File: src/rtl/xsyncfilter_if.sv
// xsyncfilter_if: synchronized input bus, sticky-flag clears and filtered outputs of xsyncfilter.
interface xsyncfilter_if #(parameter int BWID = 1);
  logic [BWID-1:0] x, clr, y, rise, fall, chg;
  logic any_chg;
  modport master(output x, clr, input y, rise, fall, chg, any_chg);
  modport slave(input x, clr, output y, rise, fall, chg, any_chg);
endinterface

File: src/rtl/xsyncfilter.sv
// xsyncfilter: per-bit stability filter with rise/fall pulses and sticky change flags.
module xsyncfilter #(
  parameter int BWID = 1,
  parameter int NSTABLE = 4,
  parameter logic [BWID-1:0] INIT = '0
) (
  input logic dclk,
  input logic drst_n,
  xsyncfilter_if.slave bus
);
  localparam int CW = NSTABLE > 1 ? $clog2(NSTABLE) : 1;
  localparam logic [CW-1:0] LAST = CW'(NSTABLE - 1);
  logic [BWID-1:0] y, rise, fall, chg, acc;
  logic [CW-1:0] cnt [BWID];
  always_comb begin
    acc = '0;
    for (int i = 0; i < BWID; i++) acc[i] = (bus.x[i] != y[i]) && (cnt[i] == LAST);
  end
  // a counter restarts whenever the input agrees with y or a change is accepted
  always_ff @(posedge dclk or negedge drst_n)
    if (!drst_n) begin
      y <= INIT;
      rise <= '0;
      fall <= '0;
      chg <= '0;
      for (int i = 0; i < BWID; i++) cnt[i] <= '0;
    end else begin
      y <= y ^ acc;
      rise <= acc & bus.x;
      fall <= acc & ~bus.x;
      chg <= (chg & ~bus.clr) | acc;
      for (int i = 0; i < BWID; i++) cnt[i] <= (bus.x[i] == y[i] || acc[i]) ? '0 : cnt[i] + 1'b1;
    end
  assign bus.y = y;
  assign bus.rise = rise;
  assign bus.fall = fall;
  assign bus.chg = chg;
  assign bus.any_chg = |chg;
endmodule

File: src/flat_wrapper.sv
// flat-port wrapper written by rule: the top's interface ports become plain ports
module xsyncfilter_flat 
#(
  parameter int BWID = 1,
  parameter int NSTABLE = 4,
  parameter logic [BWID-1:0] INIT = '0
)
  (dclk, drst_n, bus_x, bus_clr, bus_y, bus_rise, bus_fall, bus_chg, bus_any_chg);
  xsyncfilter_if #(.BWID(BWID)) bus_i ();
  input logic dclk;
  input logic drst_n;
  input wire logic [$bits(bus_i.x)-1:0] bus_x;
  input wire logic [$bits(bus_i.clr)-1:0] bus_clr;
  output wire logic [$bits(bus_i.y)-1:0] bus_y;
  output wire logic [$bits(bus_i.rise)-1:0] bus_rise;
  output wire logic [$bits(bus_i.fall)-1:0] bus_fall;
  output wire logic [$bits(bus_i.chg)-1:0] bus_chg;
  output wire logic [$bits(bus_i.any_chg)-1:0] bus_any_chg;
  assign bus_i.x = bus_x;
  assign bus_i.clr = bus_clr;
  assign bus_y = bus_i.y;
  assign bus_rise = bus_i.rise;
  assign bus_fall = bus_i.fall;
  assign bus_chg = bus_i.chg;
  assign bus_any_chg = bus_i.any_chg;
  xsyncfilter #(.BWID(BWID), .NSTABLE(NSTABLE), .INIT(INIT)) u_core (.dclk(dclk), .drst_n(drst_n), .bus(bus_i));
endmodule
File: config.mk
export PLATFORM = asap7
export DESIGN_NAME = xsyncfilter_flat
export DESIGN_NICKNAME = d
export VERILOG_FILES = /design/src/rtl/xsyncfilter_if.sv /design/src/rtl/xsyncfilter.sv /design/src/flat_wrapper.sv
export SDC_FILE = /design/constraint.sdc
export NUM_CORES = 1
export LEC_CHECK = 0
export BUFFER_PORTS_ARGS = -buffer_cell BUFx3_ASAP7_75t_R
export CORE_AREA = 1 1 5.1 5.3
export CORNER = BC
export CTS_CLUSTER_DIAMETER = 5
export DETAILED_ROUTE_END_ITERATION = 8
export DIE_AREA = 0 0 6.1 6.3
export PLACE_DENSITY = 0.48
export SLEW_MARGIN = 40
export SYNTH_ARGS = -nofsm -noshare
export SYNTH_HDL_FRONTEND = slang
export SYNTH_SLANG_ARGS = --single-unit
export TNS_END_PERCENT = 5
File: constraint.sdc
# times in ps, capacitances in fF
create_clock -name dclk -period 230 [get_ports dclk]
set_input_delay 23 -clock dclk [delete_from_list [all_inputs] [get_ports dclk]]
set_output_delay 23 -clock dclk [all_outputs]
set_load 2 [all_outputs]
File: asap7_excerpts/config.mk
# Excerpt of asap7/config.mk
# The design's config.mk overrides what is set with ?=.
export DONT_USE_CELLS          = *x1p*_ASAP7* *xp*_ASAP7*
export DONT_USE_CELLS          += SDF* ICG*
export IO_PLACER_H             ?= M4
export IO_PLACER_V             ?= M5
export MIN_ROUTING_LAYER       ?= M2
export MIN_CLK_ROUTING_LAYER   ?= M4
export MAX_ROUTING_LAYER       ?= M7
File: asap7_excerpts/tech.lef
# Excerpt of asap7/lef/asap7_tech_1x_201209.lef
LAYER M2
  TYPE ROUTING ;
  DIRECTION HORIZONTAL ;
  WIDTH 0.018 ;
  PITCH 0.045 0.036 ;
END M2
LAYER M3
  TYPE ROUTING ;
  DIRECTION VERTICAL ;
  PITCH 0.036 ;
  WIDTH 0.018 ;
END M3
LAYER M4
  TYPE ROUTING ;
  DIRECTION HORIZONTAL ;
  PITCH 0.048 ;
  WIDTH 0.024 ;
END M4
LAYER M5
  TYPE ROUTING ;
  DIRECTION VERTICAL ;
  PITCH 0.048 ;
  WIDTH 0.024 ;
END M5
LAYER M6
  TYPE ROUTING ;
  DIRECTION HORIZONTAL ;
  PITCH 0.064 ;
  WIDTH 0.032 ;
END M6
LAYER M7
  TYPE ROUTING ;
  DIRECTION VERTICAL ;
  PITCH 0.064 ;
  WIDTH 0.032 ;
  TYPE ROUTING ;
  DIRECTION VERTICAL ;
END M7
# Excerpt of asap7/lef/asap7sc7p5t_28_R_1x_220121a.lef
SITE asap7sc7p5t
  CLASS CORE ;
  SIZE 0.054 BY 0.270 ;
END asap7sc7p5t
File: asap7_excerpts/setRC.tcl
# Excerpt of asap7/setRC.tcl
# kohm/um and fF/um, for estimates until the routed wires are extracted.
set_layer_rc -layer M2 -resistance 4.62311E-02 -capacitance 1.84542E-01
set_layer_rc -layer M3 -resistance 3.63251E-02 -capacitance 1.53955E-01
set_layer_rc -layer M4 -resistance 2.03083E-02 -capacitance 1.89434E-01
set_layer_rc -layer M5 -resistance 1.93005E-02 -capacitance 1.71593E-01
set_layer_rc -layer M6 -resistance 1.18619E-02 -capacitance 1.76146E-01
set_layer_rc -layer M7 -resistance 1.25311E-02 -capacitance 1.47030E-01
set_wire_rc -signal -resistance 3.23151E-02 -capacitance 1.73323E-01
set_wire_rc -clock -resistance 5.13971E-02 -capacitance 1.44549E-01
File: asap7_excerpts/cells.lib
/* Parts of the Liberty data used for synthesis and timing (excerpt, values as in the source). It
   holds, for a selection of cell families, the type with the most instances after synthesis of run
   1. Some cells of the worst setup path after synthesis of run 1 are included. Some of that path's
   arcs have their delay table, in full. Units and nominal conditions, the same in each file, are
   given once. Everything else is left out. */
/* asap7/lib/NLDM/asap7sc7p5t_INVBUF_RVT_FF_nldm_220122.lib.gz */
library (asap7sc7p5t_INVBUF_RVT_FF_nldm_211120) {
  delay_model : table_lookup;
  capacitive_load_unit (1,ff);
  leakage_power_unit : "1pW";
  time_unit : "1ps";
  voltage_unit : "1V";
  input_threshold_pct_fall : 50;
  input_threshold_pct_rise : 50;
  nom_temperature : 0;
  nom_voltage : 0.77;
  output_threshold_pct_fall : 50;
  output_threshold_pct_rise : 50;
  slew_lower_threshold_pct_fall : 10;
  slew_lower_threshold_pct_rise : 10;
  slew_upper_threshold_pct_fall : 90;
  slew_upper_threshold_pct_rise : 90;
  operating_conditions (PVT_0P77V_0C) {
    process : 1;
    temperature : 0;
    voltage : 0.77;
  }
  cell (INVx1_ASAP7_75t_R) {
    area : 0.04374;
    leakage_power () {
      value : 32.6162;
    }
    pin (Y) {
      direction : output;
      function : "!A";
      max_capacitance : 46.08;
    }
    pin (A) {
      direction : input;
      capacitance : 0.683716;
      rise_capacitance : 0.683678;
      fall_capacitance : 0.683716;
    }
  }
}
/* asap7/lib/NLDM/asap7sc7p5t_SIMPLE_RVT_FF_nldm_211120.lib.gz */
library (asap7sc7p5t_SIMPLE_RVT_FF_nldm_250407) {
  lu_table_template (delay_template_7x7) {
    variable_1 : input_net_transition;
    variable_2 : total_output_net_capacitance;
  }
  cell (AND2x2_ASAP7_75t_R) {
    area : 0.08748;
    cell_leakage_power : 91.3895;
    leakage_power () {
      value : 91.3895;
    }
    pin (Y) {
      direction : output;
      function : "(A * B)";
      max_capacitance : 92.16;
      timing () {
        related_pin : "B";
        timing_sense : positive_unate;
        timing_type : combinational;
        cell_rise (delay_template_7x7) {
          index_1 ("5, 10, 20, 40, 80, 160, 320");
          index_2 ("1.44, 2.88, 5.76, 11.52, 23.04, 46.08, 92.16");
          values ( \
            "14.5526, 17.064, 21.3821, 29.3052, 44.6323, 75.0805, 135.871", \
            "16.0074, 18.5079, 22.8394, 30.7643, 46.0984, 76.553, 137.348", \
            "18.674, 21.1732, 25.5252, 33.439, 48.7714, 79.2408, 140.036", \
            "22.2, 24.7497, 29.1523, 37.1895, 52.5519, 83.0027, 143.811", \
            "26.787, 29.3834, 33.8191, 41.8233, 57.2419, 87.7866, 148.593", \
            "32.2677, 35.0826, 39.6322, 47.6557, 62.9111, 93.4601, 154.605", \
            "38.3376, 41.5458, 46.4652, 54.6509, 69.957, 100.328, 161.188" \
          );
        }
      }
    }
    pin (A) {
      direction : input;
      capacitance : 0.565527;
      rise_capacitance : 0.565527;
      fall_capacitance : 0.554236;
    }
    pin (B) {
      direction : input;
      capacitance : 0.577011;
      rise_capacitance : 0.576139;
      fall_capacitance : 0.577011;
    }
  }
  cell (XNOR2x1_ASAP7_75t_R) {
    area : 0.17496;
    cell_leakage_power : 147.466;
    leakage_power () {
      value : 147.466;
    }
    pin (Y) {
      direction : output;
      function : "(A * B) + (!A * !B)";
      max_capacitance : 46.08;
    }
    pin (A) {
      direction : input;
      capacitance : 1.68122;
      rise_capacitance : 1.63658;
      fall_capacitance : 1.68122;
    }
    pin (B) {
      direction : input;
      capacitance : 1.69924;
      rise_capacitance : 1.68495;
      fall_capacitance : 1.69924;
    }
  }
  cell (XOR2x2_ASAP7_75t_R) {
    area : 0.16038;
    pin (Y) {
      direction : output;
      function : "(A * !B) + (!A * B)";
      max_capacitance : 92.16;
      timing () {
        related_pin : "A";
        timing_sense : non_unate;
        timing_type : combinational;
        cell_rise (delay_template_7x7) {
          index_1 ("5, 10, 20, 40, 80, 160, 320");
          index_2 ("1.44, 2.88, 5.76, 11.52, 23.04, 46.08, 92.16");
          values ( \
            "23.4709, 26.0977, 30.5693, 38.6187, 54.0005, 84.4399, 145.205", \
            "24.9618, 27.5928, 32.0635, 40.1134, 55.4939, 85.9426, 146.701", \
            "27.5547, 30.1879, 34.6614, 42.7134, 58.1006, 88.5449, 149.304", \
            "31.3886, 34.001, 38.463, 46.5056, 61.9142, 92.3565, 153.093", \
            "37.0121, 39.6316, 44.0942, 52.1406, 67.5065, 97.9539, 158.701", \
            "45.4209, 48.0438, 52.5235, 60.5976, 75.9754, 106.402, 167.142", \
            "58.165, 60.816, 65.3113, 73.4073, 88.825, 119.302, 180.009" \
          );
        }
      }
    }
    pin (A) {
      direction : input;
      capacitance : 0.995826;
      rise_capacitance : 0.918719;
      fall_capacitance : 0.995826;
    }
    pin (B) {
      direction : input;
      capacitance : 1.08174;
      rise_capacitance : 1.08174;
      fall_capacitance : 1.0752;
    }
  }
}
/* asap7/lib/NLDM/asap7sc7p5t_SEQ_RVT_FF_nldm_220123.lib */
library (asap7sc7p5t_SEQ_RVT_FF_nldm_220123) {
  lu_table_template (delay_template_7x7) {
    variable_1 : input_net_transition;
    variable_2 : total_output_net_capacitance;
  }
  cell (DFFASRHQNx1_ASAP7_75t_R) {
    area : 0.37908;
    leakage_power () {
      value : 190.671;
    }
    pin (QN) {
      direction : output;
      function : "IQN";
      max_capacitance : 46.08;
      timing () {
        related_pin : "CLK";
        timing_sense : non_unate;
        timing_type : rising_edge;
        cell_fall (delay_template_7x7) {
          index_1 ("5, 10, 20, 40, 80, 160, 320");
          index_2 ("0.72, 1.44, 2.88, 5.76, 11.52, 23.04, 46.08");
          values ( \
            "36.5224, 40.4407, 46.7566, 56.3899, 71.9257, 99.6584, 153.253", \
            "38.0546, 41.9779, 48.2945, 57.9249, 73.4601, 101.169, 154.744", \
            "40.8568, 44.7739, 51.0991, 60.73, 76.2625, 103.966, 157.508", \
            "45.0069, 48.9207, 55.2367, 64.8754, 80.4174, 108.155, 161.747", \
            "50.5199, 54.4289, 60.7485, 70.3828, 85.9414, 113.695, 167.257", \
            "57.7569, 61.6462, 67.9493, 77.5765, 93.1119, 120.851, 174.49", \
            "66.8251, 70.6945, 76.9778, 86.5942, 102.135, 129.85, 183.41" \
          );
        }
      }
    }
    pin (CLK) {
      direction : input;
      capacitance : 0.503152;
      rise_capacitance : 0.503152;
      fall_capacitance : 0.502958;
    }
    pin (D) {
      direction : input;
      capacitance : 0.623429;
      rise_capacitance : 0.623429;
      fall_capacitance : 0.620511;
    }
    pin (RESETN) {
      direction : input;
      capacitance : 0.802909;
      rise_capacitance : 0.802909;
      fall_capacitance : 0.800303;
    }
    pin (SETN) {
      direction : input;
      capacitance : 1.16446;
      rise_capacitance : 1.16211;
      fall_capacitance : 1.16446;
    }
    ff (IQN,IQNN) {
      clear : "!SETN";
      clocked_on : "CLK";
      next_state : "!D";
      preset : "!RESETN";
    }
  }
}
Cells and area after synthesis of run 1, for the excerpt's cell types
{"cell": "DFFASRHQNx1", "n": 6, "total_area_um2": 2.274}
{"cell": "INVx1", "n": 6, "total_area_um2": 0.262}
{"cell": "AND2x2", "n": 2, "total_area_um2": 0.175}
{"cell": "XNOR2x1", "n": 1, "total_area_um2": 0.175}
{"cell": "XOR2x2", "n": 1, "total_area_um2": 0.160}
{"cell": "types not in the excerpt (8)", "n": 8, "total_area_um2": 0.729}
{"cell": "all cells", "n": 24, "total_area_um2": 3.776}

Cell delays on the worst setup path before layout of run 1
OpenSTA, ideal clock, no wires.
{"block": "synth_launch", "path_type": "flip-flop to flip-flop", "launch_clock_arrival_ps": 0.0}
{"cell": "DFFASRHQNx1", "arc": "CLK -> QN", "edge_in_out": "rise -> fall", "input_slew_ps": 0.0, "fanout": 5, "load_cap_fF": 3.91, "arc_delay_ps": 48.7, "t_out_ps": 48.7}
{"cell": "XOR2x2", "arc": "A -> Y", "edge_in_out": "fall -> rise", "input_slew_ps": 31.7, "fanout": 1, "load_cap_fF": 0.58, "arc_delay_ps": 28.2, "t_out_ps": 76.9}
{"cell": "AND2x2", "arc": "B -> Y", "edge_in_out": "rise -> rise", "input_slew_ps": 6.8, "fanout": 1, "load_cap_fF": 0.62, "arc_delay_ps": 13.7, "t_out_ps": 90.5}
{"block": "synth_capture", "arrival_ps": 90.5, "required_time_ps": 215.4, "path_slack_ps": 124.8}

==> results_tabular.tex, run 1 <==
\begin{tabular}{lr}
\hline
Metric & Value \\
\hline
\multicolumn{2}{l}{\textbf{Cells and area}} \\
Total non-filler cell area in the finished layout & 5.788 µm² \\
Number of standard cells in the layout, taps in and fillers out & 70 \\
Area growth syn-to-layout & 53.29\% \\
Footprint of the multi-input gates & 1.123 µm² \\
Count of nets after finishing & 46 \\
Number of diodes added for antenna fixing & 0 \\
Seq. cell area & 2.274 µm² \\
Filler Cell Count & 88 \\
Share of cells above drive strength 1 & 42.50\% \\
\multicolumn{2}{l}{\textbf{Worst setup path}} \\
Worst reg-to-reg setup slack & 121 ps \\
Kind of end point of the critical path & primary output \\
Element type at the critical path start & register \\
Endpoint of the worst-slack reg-to-reg timing path & u\_core.cnt[1] \\
Crit Path Category & register to primary output \\
Required time reported for the critical path endpoint & 207 ps \\
Crit-path slowest cell & DFFASRHQNx1\_ASAP7\_75t\_R \\
Cell depth of the worst flop-to-flop path & 2 \\
Reg-to-reg critical path startpoint & u\_core.cnt[0] \\
Data arrival, critical path & 109 ps \\
Worst path max stage delay & 52 ps \\
Cell-by-cell trace of the critical path & INVx1 > BUFx3 \\
Critical path origin & u\_core.bus.y \\
Worst Path Max Fanout & 4 \\
\multicolumn{2}{l}{\textbf{Placement}} \\
Cell Count Post-Placement & 66 \\
Placed inst area & 5.497 µm² \\
HPWL after detailed placement & 51.50 µm \\
PortBufs & 8 \\
Routability congestion estimate & 0.4573 \\
\multicolumn{2}{l}{\textbf{Global routing}} \\
Maximum number of pins on one net before global-route repair & 7 \\
Total gr overflow & 0 \\
Overall fraction of global-route tracks in use & 2.543\% \\
Wire length of the first global-routing pass & 110 µm \\
Vias in the first global route & 270 \\
\multicolumn{2}{l}{\textbf{STA}} \\
Worst Skew & 0.9624 ps \\
Worst Tran Pin Value & 35.93 ps \\
Final-report max-slew violation count & 0 \\
Total negative slack for setup checks & 0 ps \\
Headroom to the max-slew limit & 88.77\% \\
Unrepaired setup endpoints after global routing & false \\
Post-layout min period & 132.0 ps \\
Fmax & 7574 MHz \\
Portion of the clock cycle consumed by the worst path in the final layout & 57.40\% \\
Count of endpoints failing setup in the final report & 0 \\
Total count of hold-check failures in the final report & 0 \\
\multicolumn{2}{l}{\textbf{Clock tree}} \\
H-tree depth & 1 \\
Maximum root-to-sink buffer count & 2 \\
Root buffer cell & BUFx2\_ASAP7\_75t\_R \\
CTS-repair resized insts & 0 \\
Number of buffers created by CTS & 3 \\
TritonCTS clock tree & built \\
Post-CTS Setup Inserts & 0 \\
Clock transition time at the flip-flop clock pins of the worst setup and hold paths & 9 ps \\
Total number of clock tree sinks & 6 \\
Clock latency reported for the late side of the worst-skew pair & 26 ps \\
\multicolumn{2}{l}{\textbf{Logic synthesis}} \\
Number of warnings reported in the yosys synthesis log & 1 \\
Ranking of synthesized cells by instance count & 6 x DFFASRHQNx1\_ASAP7\_75t\_R, 6 x INVx1\_ASAP7\_75t\_R, 2 x AND2x2\_ASAP7\_75t\_R \\
Post-synthesis sequential element count & 6 \\
Synth async-reset ratio & 100.0\% \\
Cells after Synth & 24 \\
Top cell type by total area after synthesis & DFFASRHQNx1\_ASAP7\_75t\_R \\
Post-Synthesis Cell Area & 3.776 µm² \\
Biggest area contributors in the synthesized netlist & DFFASRHQNx1\_ASAP7\_75t\_R 60\%, INVx1\_ASAP7\_75t\_R 6.9\%, AND2x2\_ASAP7\_75t\_R 4.6\% \\
Distinct cell type count of the synthesized netlist & 13 \\
Synth top area share & 60.23\% \\
Mean post-synth cell area & 0.1573 µm² \\
Fraction of the yosys area taken by sequential cells & 60.23\% \\
Predominant post-synthesis flop cell & DFFASRHQNx1\_ASAP7\_75t\_R \\
\multicolumn{2}{l}{\textbf{Power and ir drop}} \\
Tot Pwr & 0.1515 mW \\
Worst vdd ir & 4.133 mV \\
Leakage component of the power & 2.450 nW \\
Power density normalized to cell area & 26180 mW/mm² \\
\multicolumn{2}{l}{\textbf{Floorplanning}} \\
Horizontal die dimension & 6.100 µm \\
Row cnt & 15 \\
Vert. Die Dim & 6.300 µm \\
Io pins & 9 \\
Initial standard-cell utilization of the core & 23.02\% \\
Core Box Area & 16.40 µm² \\
Total Die Area & 38.43 µm² \\
\multicolumn{2}{l}{\textbf{Routing}} \\
Overall via count from detail\_route & 245 \\
Number of remaining DRC errors & 0 \\
Number of iterations in the first detailed-routing pass & 3 \\
Drt wl/cell & 0.9286 µm \\
DRT antenna net count & 0 \\
Starting DRC count in detailed routing & 9 \\
Wire length the detailed router placed on M2 & 17 µm \\
WL M3 & 30 µm \\
Routed via count divided by cell count & 3.500 \\
M4 layer wire length in the routed design & 11 µm \\
WL final & 65 µm \\
\multicolumn{2}{l}{\textbf{Flow run}} \\
Number of maximum-capacitance violations & 0 \\
\multicolumn{2}{l}{\textbf{Outcome}} \\
Status & finished clean \\
\multicolumn{2}{l}{\textbf{Hold path}} \\
Min-Delay Path Class & input port to asynchronous set/reset pin \\
\hline
\end{tabular}
==> per-stage QoR <==
step | hold WS (ps) | util [%] | setup slack, ps
after detailed placement | 21.51 | 33.51 | 122.5
after global placement | 20.90 | 33.51 | 123.6
after global routing | 0.5962 | 35.29 | 95.23
final | 1.253 | 35.29 | 97.97
after floorplan | 6.097 | - | 124.8
after CTS | 0.8321 | 35.29 | 97.83
==> cell type report <==
cell class,instances,share of cell area (%)
Clock buffer,3,3.778
Inverter,6,4.534
Multi-Input combinational cell,10,19.40
Sequential cell,6,39.29
Tap cell,30,15.11
Tie cell,6,4.534
Timing Repair Buffer,9,13.35
==> cell families (layout without fill, tap and decap cells) <==
family                 Yosys count  count (layout)  share of synthesized area [%]
buffers and inverters            7              18                          8.880
other                            1               6                          1.158
AND/OR/NAND/NOR                  6               6                          14.29
flip-flops                       6               6                          60.23
XOR/XNOR                         2               2                          8.880
AO/OA/AOI/OAI                    2               2                          6.564
==> report_power, final <==
part / internal, mW / switching [mW] / leakage (nW) / total (mW)
sequential: 0.0482 / 0.0139 / 0.646 / 0.0621
combinational: 0.0356 / 0.0224 / 1.67 / 0.0580
clock: 0.0173 / 0.0141 / 0.130 / 0.0314
==> worst max path at each step <==
stage,endpoint,cells after the start
after floorplan,u_core.cnt[1],2
after global placement,u_core.cnt[1],2
after detailed placement,u_core.cnt[1],2
after CTS,bus_y,2
after global routing,bus_y,2
final,bus_y,2
==> layer usage <==
metal / GRT usage [%] / share of wire (%)
M7: 0 / 0
M6: 0 / 0
M5: 2.503 / 9.2
M4: 1.950 / 17
M3: 4.394 / 46
M2: 3.922 / 26
==> sequential cells by signal (all words and copies together), names as in the netlist <==
signal,count
u_core.bus.any_chg,1
u_core.bus.fall,1
u_core.bus.rise,1
u_core.bus.y,1
u_core.cnt,2
==> repair_timing <==
action                                 CTS  global route
hold buffers                             1             0
endpoints found under the hold margin    6             0
setup endpoints to repair                0             0
==> worst max-delay path: cells and delay by family, from the launching register on <==
| family | cells | cell delay [ps] |
|---|---|---|
| buffers and inverters | 2 | 31 |
| DFF | 1 | 52 |
==> cell usage in the layout, fill, tap and decap left out, drive strengths merged <==
master,instances
DFFASRHQN,6
OA21,1
TIEHI,6
BUF,12
OR3,1
AND2,2
NOR2,1
OR4,1
XOR2,1
AO22,1
AND3,1
INV,6
XNOR2,1
Note: power is estimated with default switching activity, not from simulation.
==> run 2: changes to the inputs <==
--- a/config.mk
+++ b/config.mk
@@ -11,7 +11,7 @@
 export CTS_CLUSTER_DIAMETER = 5
 export DETAILED_ROUTE_END_ITERATION = 8
 export DIE_AREA = 0 0 6.1 6.3
-export PLACE_DENSITY = 0.48
+export PLACE_DENSITY = 0.49
 export SLEW_MARGIN = 40
 export SYNTH_ARGS = -nofsm -noshare
 export SYNTH_HDL_FRONTEND = slang
==> constraint.sdc (replaced) <==
# times in ps, capacitances in fF
create_clock -name dclk -period 120 [get_ports dclk]
set_input_delay 12 -clock dclk [delete_from_list [all_inputs] [get_ports dclk]]
set_output_delay 12 -clock dclk [all_outputs]
set_load 2 [all_outputs]
==> results_tabular.tex, run 2 (synthesis results as in run 1) <==
\begin{tabular}{lr}
\hline
Metric & Value \\
\hline
\multicolumn{2}{l}{\textbf{Cells and area}} \\
Most frequent cells in the layout & 9 x BUFx3\_ASAP7\_75t\_R, 6 x INVx1\_ASAP7\_75t\_R, 6 x BUFx2\_ASAP7\_75t\_R, 6 x DFFASRHQNx1\_ASAP7\_75t\_R, 6 x TIEHIx1\_ASAP7\_75t\_R \\
Commonest non-fill, non-tap cell in the layout & BUFx3\_ASAP7\_75t\_R \\
Utilization after layout & 36.71\% (+1.4 points) \\
Share of cells above drive strength 1 & 46.51\% (+4.0 points) \\
Count of nets after finishing & 49 (+6.5\%) \\
Filler Cell Count & 89 (+1.1\%) \\
Largest reg by FF count & u\_core.cnt \\
Area growth syn-to-layout & 59.47\% \\
Number of flip-flops in the largest register & 2 (unchanged) \\
Number of diodes added for antenna fixing & 0 (unchanged) \\
\multicolumn{2}{l}{\textbf{Floorplanning}} \\
Io pins & 9 (unchanged) \\
Vert. Die Dim & 6.300 µm (unchanged) \\
Total Die Area & 38.43 µm² (unchanged) \\
Core Box Area & 16.40 µm² (unchanged) \\
Initial standard-cell utilization of the core & 23.02\% (unchanged) \\
Row cnt & 15 (unchanged) \\
Horizontal die dimension & 6.100 µm (unchanged) \\
\multicolumn{2}{l}{\textbf{Hold path}} \\
Worst Hold Path EP & u\_core.bus.any\_chg \\
Min-Delay Path Class & input port to register \\
Beginning of the worst hold path & bus\_clr \\
Min-Delay Path Depth & 3 \\
\multicolumn{2}{l}{\textbf{Worst setup path}} \\
Endpoint of the worst-slack reg-to-reg timing path & u\_core.cnt[1] \\
Data arrival, critical path & 122 ps (+13 ps) \\
Kind of end point of the critical path & register \\
Element type at the critical path start & register \\
Worst Path Max Fanout & 4 (unchanged) \\
Required time reported for the critical path endpoint & 133 ps (-74 ps) \\
Crit Path Category & register to register \\
Reg-to-reg critical path startpoint & u\_core.cnt[1] \\
Cell depth of the worst flop-to-flop path & 2 (unchanged) \\
Worst reg-to-reg setup slack & 11 ps (-110 ps) \\
\multicolumn{2}{l}{\textbf{Power and ir drop}} \\
Leakage component of the power & 2.600 nW (+6.1\%) \\
Power density normalized to cell area & 49840 mW/mm² (+90\%) \\
Tot Pwr & 0.3001 mW (+98\%) \\
Worst vdd ir & 6.720 mV (+63\%) \\
\multicolumn{2}{l}{\textbf{Flow run}} \\
Number of maximum-capacitance violations & 0 (unchanged) \\
\multicolumn{2}{l}{\textbf{Routing}} \\
Routed via count divided by cell count & 3.822 (+9.2\%) \\
Number of remaining DRC errors & 0 (unchanged) \\
Drt wl/cell & 0.8767 µm (-5.6\%) \\
WL final & 64 µm (-1.5\%) \\
DRT antenna net count & 0 (unchanged) \\
Number of iterations in the first detailed-routing pass & 1 (-2) \\
Starting DRC count in detailed routing & 0 (-9) \\
Overall via count from detail\_route & 279 (+14\%) \\
\multicolumn{2}{l}{\textbf{Global routing}} \\
Wire length of the first global-routing pass & 105 µm (-4.5\%) \\
Vias in the first global route & 260 (-3.7\%) \\
Maximum number of pins on one net before global-route repair & 7 (unchanged) \\
Overall fraction of global-route tracks in use & 2.331\% (-0.21 points) \\
Total gr overflow & 0 (unchanged) \\
\multicolumn{2}{l}{\textbf{STA}} \\
Fmax & 9164 MHz \\
Portion of the clock cycle consumed by the worst path in the final layout & 90.93\% \\
Worst Tran Pin Value & 35.37 ps (-0.5570 ps) \\
Worst Skew & 1.103 ps (+0.1410 ps) \\
Worst hold slack & 2.181 ps (+0.9285 ps) \\
Post-layout min period & 109.1 ps \\
Total count of hold-check failures in the final report & 0 (unchanged) \\
Count of endpoints failing setup in the final report & 0 (unchanged) \\
Setup slack of the critical path after layout & 10.88 ps (-87.09 ps) \\
Unrepaired setup endpoints after global routing & false \\
Total negative slack for setup checks & 0 ps (unchanged) \\
Headroom to the max-slew limit & 88.95\% (+0.17 points) \\
Final-report max-slew violation count & 0 (unchanged) \\
\multicolumn{2}{l}{\textbf{Clock tree}} \\
TritonCTS clock tree & built \\
Root buffer cell & BUFx2\_ASAP7\_75t\_R \\
CTS-repair resized insts & 0 (unchanged) \\
Clock latency reported for the late side of the worst-skew pair & 26 ps (about the same) \\
Number of buffers created by CTS & 3 (unchanged) \\
H-tree depth & 1 (unchanged) \\
Clock transition time at the flip-flop clock pins of the worst setup and hold paths & 9 ps (about the same) \\
Total number of clock tree sinks & 6 (unchanged) \\
Maximum root-to-sink buffer count & 2 (unchanged) \\
\multicolumn{2}{l}{\textbf{Placement}} \\
PortBufs & 8 (unchanged) \\
HPWL after detailed placement & 53.10 µm (+3.1\%) \\
Worst slack at placement & 12.27 ps (-110.3 ps) \\
Routability congestion estimate & 0.4573 (unchanged) \\
\multicolumn{2}{l}{\textbf{Outcome}} \\
Status & finished clean \\
\hline
\end{tabular}
-- run 2: cell types whose count changed in the layout (fill, tap and decap cells not counted) --
cell / change
BUFx3_ASAP7_75t_R: +1
BUFx2_ASAP7_75t_R: +2
-- run 2: cell type report --
| cell class | instances | area, µm² | share of cell area, % |
|---|---|---|---|
| Inverter | 6 | 0.2624 | 4.358 |
| Clock buffer | 3 | 0.2187 | 3.632 |
| Tie cell | 6 | 0.2624 | 4.358 |
| Multi-Input combinational cell | 10 | 1.123 | 18.64 |
| Tap cell | 30 | 0.8748 | 14.53 |
| Sequential cell | 6 | 2.274 | 37.77 |
| Timing Repair Buffer | 12 | 1.006 | 16.71 |
-- run 2: how the worst max path moves through the flow --
| stage | from | to | slack, ps | depth (start not counted) |
|---|---|---|---|---|
| 6_report | u_core.cnt[1] | u_core.cnt[1] | 11 | 2 |
| 5_1_grt | u_core.bus.y | u_core.cnt[0] | 8 | 3 |
| 4_1_cts | u_core.cnt[1] | u_core.cnt[1] | 11 | 2 |
| 3_5_place_dp | u_core.cnt[1] | u_core.cnt[1] | 12 | 2 |
| 3_3_place_gp | u_core.cnt[1] | u_core.cnt[1] | 14 | 2 |
| 2_1_floorplan | u_core.cnt[0] | u_core.cnt[1] | 15 | 2 |
-- run 2: power by group --
part | switching (mW) | internal [mW] | total (mW)
combinational | 0.0510 | 0.0772 | 0.128
clock | 0.0258 | 0.0331 | 0.0590
sequential | 0.0206 | 0.0924 | 0.113
-- run 2: routing by layer --
layer	part of all wire (%)	vias to the layer above	routed length (µm)	global-route usage [%]
M7	0	-	0	0
M6	0	0	0	0
M5	7.8	0	5	2.176
M4	16	6	10	0.9174
M3	47	17	30	4.557
M2	28	154	18	3.818
M1	-	102	-	-
-- run 2: worst max-delay path, cell delays in order, from the launching register on --
cell	delay [ps]
DFFASRHQNx1_ASAP7_75t_R	51
XOR2x2_ASAP7_75t_R	30
AND2x2_ASAP7_75t_R	14
-- run 2: stage by stage --
step / std cells / instance area [µm²]
final: 73 / 6.022
after detailed placement: 66 / 5.497
after global placement: 66 / 5.497
after CTS: 73 / 6.022
after global routing: 73 / 6.022
after floorplan: 29 / 3.995
-- run 2: what timing repair did --
action | in CTS | in global routing
setup buffers | 1 | 0
hold endpoints to repair | 7 | 0
setup endpoints to repair | 1 | 0
hold buffers | 3 | 0
==> run 3: changes to the inputs <==
--- a/config.mk
+++ b/config.mk
@@ -5,13 +5,14 @@
 export SDC_FILE = /design/constraint.sdc
 export NUM_CORES = 1
 export LEC_CHECK = 0
+export ABC_AREA = 1
 export BUFFER_PORTS_ARGS = -buffer_cell BUFx3_ASAP7_75t_R
 export CORE_AREA = 1 1 5.1 5.3
 export CORNER = BC
 export CTS_CLUSTER_DIAMETER = 5
 export DETAILED_ROUTE_END_ITERATION = 8
 export DIE_AREA = 0 0 6.1 6.3
-export PLACE_DENSITY = 0.49
+export PLACE_DENSITY = 0.5
 export SLEW_MARGIN = 40
 export SYNTH_ARGS = -nofsm -noshare
 export SYNTH_HDL_FRONTEND = slang
==> results_tabular.tex, run 3 <==
\begin{tabular}{lr}
\hline
Metric & Value \\
\hline
\multicolumn{2}{l}{\textbf{Outcome}} \\
Status & finished clean \\
\multicolumn{2}{l}{\textbf{Global routing}} \\
Wire length of the first global-routing pass & 104 µm (-0.95\%) \\
Vias in the first global route & 261 (+0.38\%) \\
Total gr overflow & 0 (unchanged) \\
Overall fraction of global-route tracks in use & 2.331\% (about the same) \\
Maximum number of pins on one net before global-route repair & 7 (unchanged) \\
\multicolumn{2}{l}{\textbf{Logic synthesis}} \\
Biggest area contributors in the synthesized netlist & DFFASRHQNx1\_ASAP7\_75t\_R 58\%, OAI21x1\_ASAP7\_75t\_R 9.0\%, INVx1\_ASAP7\_75t\_R 6.7\% \\
Cells after Synth & 26 (+8.3\%) \\
Ranking of synthesized cells by instance count & 6 x DFFASRHQNx1\_ASAP7\_75t\_R, 6 x INVx1\_ASAP7\_75t\_R, 3 x NOR2x1\_ASAP7\_75t\_R, 3 x OAI21x1\_ASAP7\_75t\_R, 2 x AND3x1\_ASAP7\_75t\_R \\
Mean post-synth cell area & 0.1503 µm² (-4.5\%) \\
Post-Synthesis Cell Area & 3.907 µm² (+3.5\%) \\
Number of warnings reported in the yosys synthesis log & 1 (unchanged) \\
Synth top area share & 58.21\% (-2.0 points) \\
Fraction of the yosys area taken by sequential cells & 58.21\% (-2.0 points) \\
Predominant post-synthesis flop cell & DFFASRHQNx1\_ASAP7\_75t\_R \\
Post-synthesis sequential element count & 6 (unchanged) \\
Top cell type by total area after synthesis & DFFASRHQNx1\_ASAP7\_75t\_R \\
Distinct cell type count of the synthesized netlist & 11 (-2) \\
Synth async-reset ratio & 100.0\% (unchanged) \\
\multicolumn{2}{l}{\textbf{Floorplanning}} \\
Vert. Die Dim & 6.300 µm (unchanged) \\
Horizontal die dimension & 6.100 µm (unchanged) \\
Core Box Area & 16.40 µm² (unchanged) \\
Io pins & 9 (unchanged) \\
Total Die Area & 38.43 µm² (unchanged) \\
Row cnt & 15 (unchanged) \\
Initial standard-cell utilization of the core & 23.82\% (+0.80 points) \\
\multicolumn{2}{l}{\textbf{Routing}} \\
Top layer used by detailed routing & M5 \\
Drt wl/cell & 0.7703 µm (-12\%) \\
Number of remaining DRC errors & 0 (unchanged) \\
Wire length the detailed router placed on M2 & 19 µm (+5.6\%) \\
Number of iterations in the first detailed-routing pass & 2 (+1) \\
M4 layer wire length in the routed design & 8 µm (-20\%) \\
Overall via count from detail\_route & 255 (-8.6\%) \\
Routed via count divided by cell count & 3.446 (-9.8\%) \\
WL M3 & 25 µm (-17\%) \\
DRT antenna net count & 0 (unchanged) \\
Starting DRC count in detailed routing & 2 (+2) \\
WL final & 57 µm (-11\%) \\
\multicolumn{2}{l}{\textbf{Clock tree}} \\
Post-CTS Setup Inserts & 0 (-1) \\
Clock transition time at the flip-flop clock pins of the worst setup and hold paths & 9 ps (about the same) \\
Root buffer cell & BUFx2\_ASAP7\_75t\_R \\
H-tree depth & 1 (unchanged) \\
Cts hold-fix bufs & 3 (unchanged) \\
CTS-repair resized insts & 0 (unchanged) \\
Number of buffers created by CTS & 3 (unchanged) \\
Maximum root-to-sink buffer count & 2 (unchanged) \\
TritonCTS clock tree & built \\
Total number of clock tree sinks & 6 (unchanged) \\
Clock latency reported for the late side of the worst-skew pair & 26 ps (about the same) \\
\multicolumn{2}{l}{\textbf{Cells and area}} \\
Share of cells above drive strength 1 & 40.91\% (-5.6 points) \\
Filler Cell Count & 81 (-9.0\%) \\
Total non-filler cell area in the finished layout & 6.065 µm² (+0.73\%) \\
Largest reg by FF count & u\_core.cnt \\
Count of nets after finishing & 50 (+2.0\%) \\
Area growth syn-to-layout & 55.24\% \\
Commonest non-fill, non-tap cell in the layout & BUFx3\_ASAP7\_75t\_R \\
Number of diodes added for antenna fixing & 0 (unchanged) \\
Number of flip-flops in the largest register & 2 (unchanged) \\
Most frequent cells in the layout & 8 x BUFx3\_ASAP7\_75t\_R, 6 x INVx1\_ASAP7\_75t\_R, 6 x BUFx2\_ASAP7\_75t\_R, 6 x DFFASRHQNx1\_ASAP7\_75t\_R, 6 x TIEHIx1\_ASAP7\_75t\_R \\
\multicolumn{2}{l}{\textbf{STA}} \\
Total count of hold-check failures in the final report & 0 (unchanged) \\
Count of endpoints failing setup in the final report & 0 (unchanged) \\
Final-report max-slew violation count & 0 (unchanged) \\
Portion of the clock cycle consumed by the worst path in the final layout & 96.47\% (+5.5 points) \\
Worst Skew & 0.7523 ps (-0.3512 ps) \\
Unrepaired setup endpoints after global routing & false \\
Worst Tran Pin Value & 37.43 ps (+2.057 ps) \\
Post-layout min period & 115.8 ps (+6.647 ps) \\
Total negative slack for setup checks & 0 ps (unchanged) \\
Fmax & 8638 MHz (-5.7\%) \\
Headroom to the max-slew limit & 88.30\% (-0.64 points) \\
\multicolumn{2}{l}{\textbf{Worst setup path}} \\
Reg-to-reg critical path startpoint & u\_core.cnt[0] \\
Data arrival, critical path & 104 ps (-19 ps) \\
Element type at the critical path start & register \\
Crit Path Category & register to primary output \\
Worst Path Max Fanout & 3 (-1) \\
Kind of end point of the critical path & primary output \\
Required time reported for the critical path endpoint & 108 ps (-25 ps) \\
Critical path origin & u\_core.bus.y \\
\multicolumn{2}{l}{\textbf{Flow run}} \\
Number of maximum-capacitance violations & 0 (unchanged) \\
\multicolumn{2}{l}{\textbf{Power and ir drop}} \\
Leakage component of the power & 2.498 nW (-3.9\%) \\
Worst vdd ir & 9.629 mV (+43\%) \\
Power density normalized to cell area & 49160 mW/mm² (-1.4\%) \\
\multicolumn{2}{l}{\textbf{Placement}} \\
HPWL after detailed placement & 49 µm (-7.7\%) \\
Placed inst area & 5.628 µm² (+2.4\%) \\
Routability congestion estimate & 0.4573 (unchanged) \\
PortBufs & 8 (unchanged) \\
\multicolumn{2}{l}{\textbf{Hold path}} \\
Beginning of the worst hold path & bus\_clr \\
Min-Delay Path Class & input port to register \\
\hline
\end{tabular}
run 3: cell type report:
type                    count  area, µm²  area share (%)
clock buffers               3     0.2187           3.606
flip-flops and latches      6      2.274           37.50
tie cells                   6     0.2624           4.327
inverters                   7     0.3208           5.288
multi-input cells          11      1.196           19.71
repair buffers             11     0.9185           15.14
well taps                  30     0.8748           14.42
run 3: logic make-up after synthesis:
group	Yosys count	share of synthesized area, %
compound gates	3	8.955
flops	6	58.21
xor+xnor	2	8.209
buf+inv	8	10.07
other cells	1	1.119
simple gates	6	13.43
run 3: critical path, stage by stage (launching register included):
cell,delay [ps]
DFFASRHQNx1_ASAP7_75t_R,49
INVx2_ASAP7_75t_R,13
BUFx3_ASAP7_75t_R,15
run 3: worst paths after layout:
kind | cells after the start | endpoint | slack (ps)
min reg2reg | 2 | u_core.bus.any_chg | 48
max in group asynchronous | 3 | u_core.cnt[0] | 106
max | 2 | bus_y | 4
max reg2reg | 3 | u_core.bus.any_chg | 12
min in group asynchronous | 3 | u_core.bus.rise | 3
min | 3 | u_core.bus.any_chg | 1
run 3: power by group:
group,switching [mW],leakage (nW),internal (mW)
sequential,0.0246,0.640,0.0918
combinational,0.0597,1.73,0.0631
clock,0.0258,0.130,0.0331
run 3: routing by layer:
| layer | track usage [%] | vias up |
|---|---|---|
| M1 | - | 104 |
| M2 | 3.814 | 126 |
| M3 | 3.987 | 18 |
| M4 | 2.408 | 7 |
| M5 | 1.523 | 0 |
| M6 | 0 | 0 |
| M7 | 0 | - |
run 3: per-stage QoR:
stage / hold WS [ps] / std cells / worst slack [ps] / utilization, % / power [mW]
global placement: 10.07 / 68 / 14.34 / 34.31 / 0.2387
finish: 1.425 / 74 / 4.236 / 36.98 / 0.2982
global route: 0.9260 / 74 / 0.5488 / 36.98 / 0.3108
detailed placement: 10.45 / 68 / 12.52 / 34.31 / 0.2399
CTS: 1.317 / 74 / 3.735 / 36.98 / 0.3015
floorplan: -4.904 / 31 / 17.23 / - / 0.2090
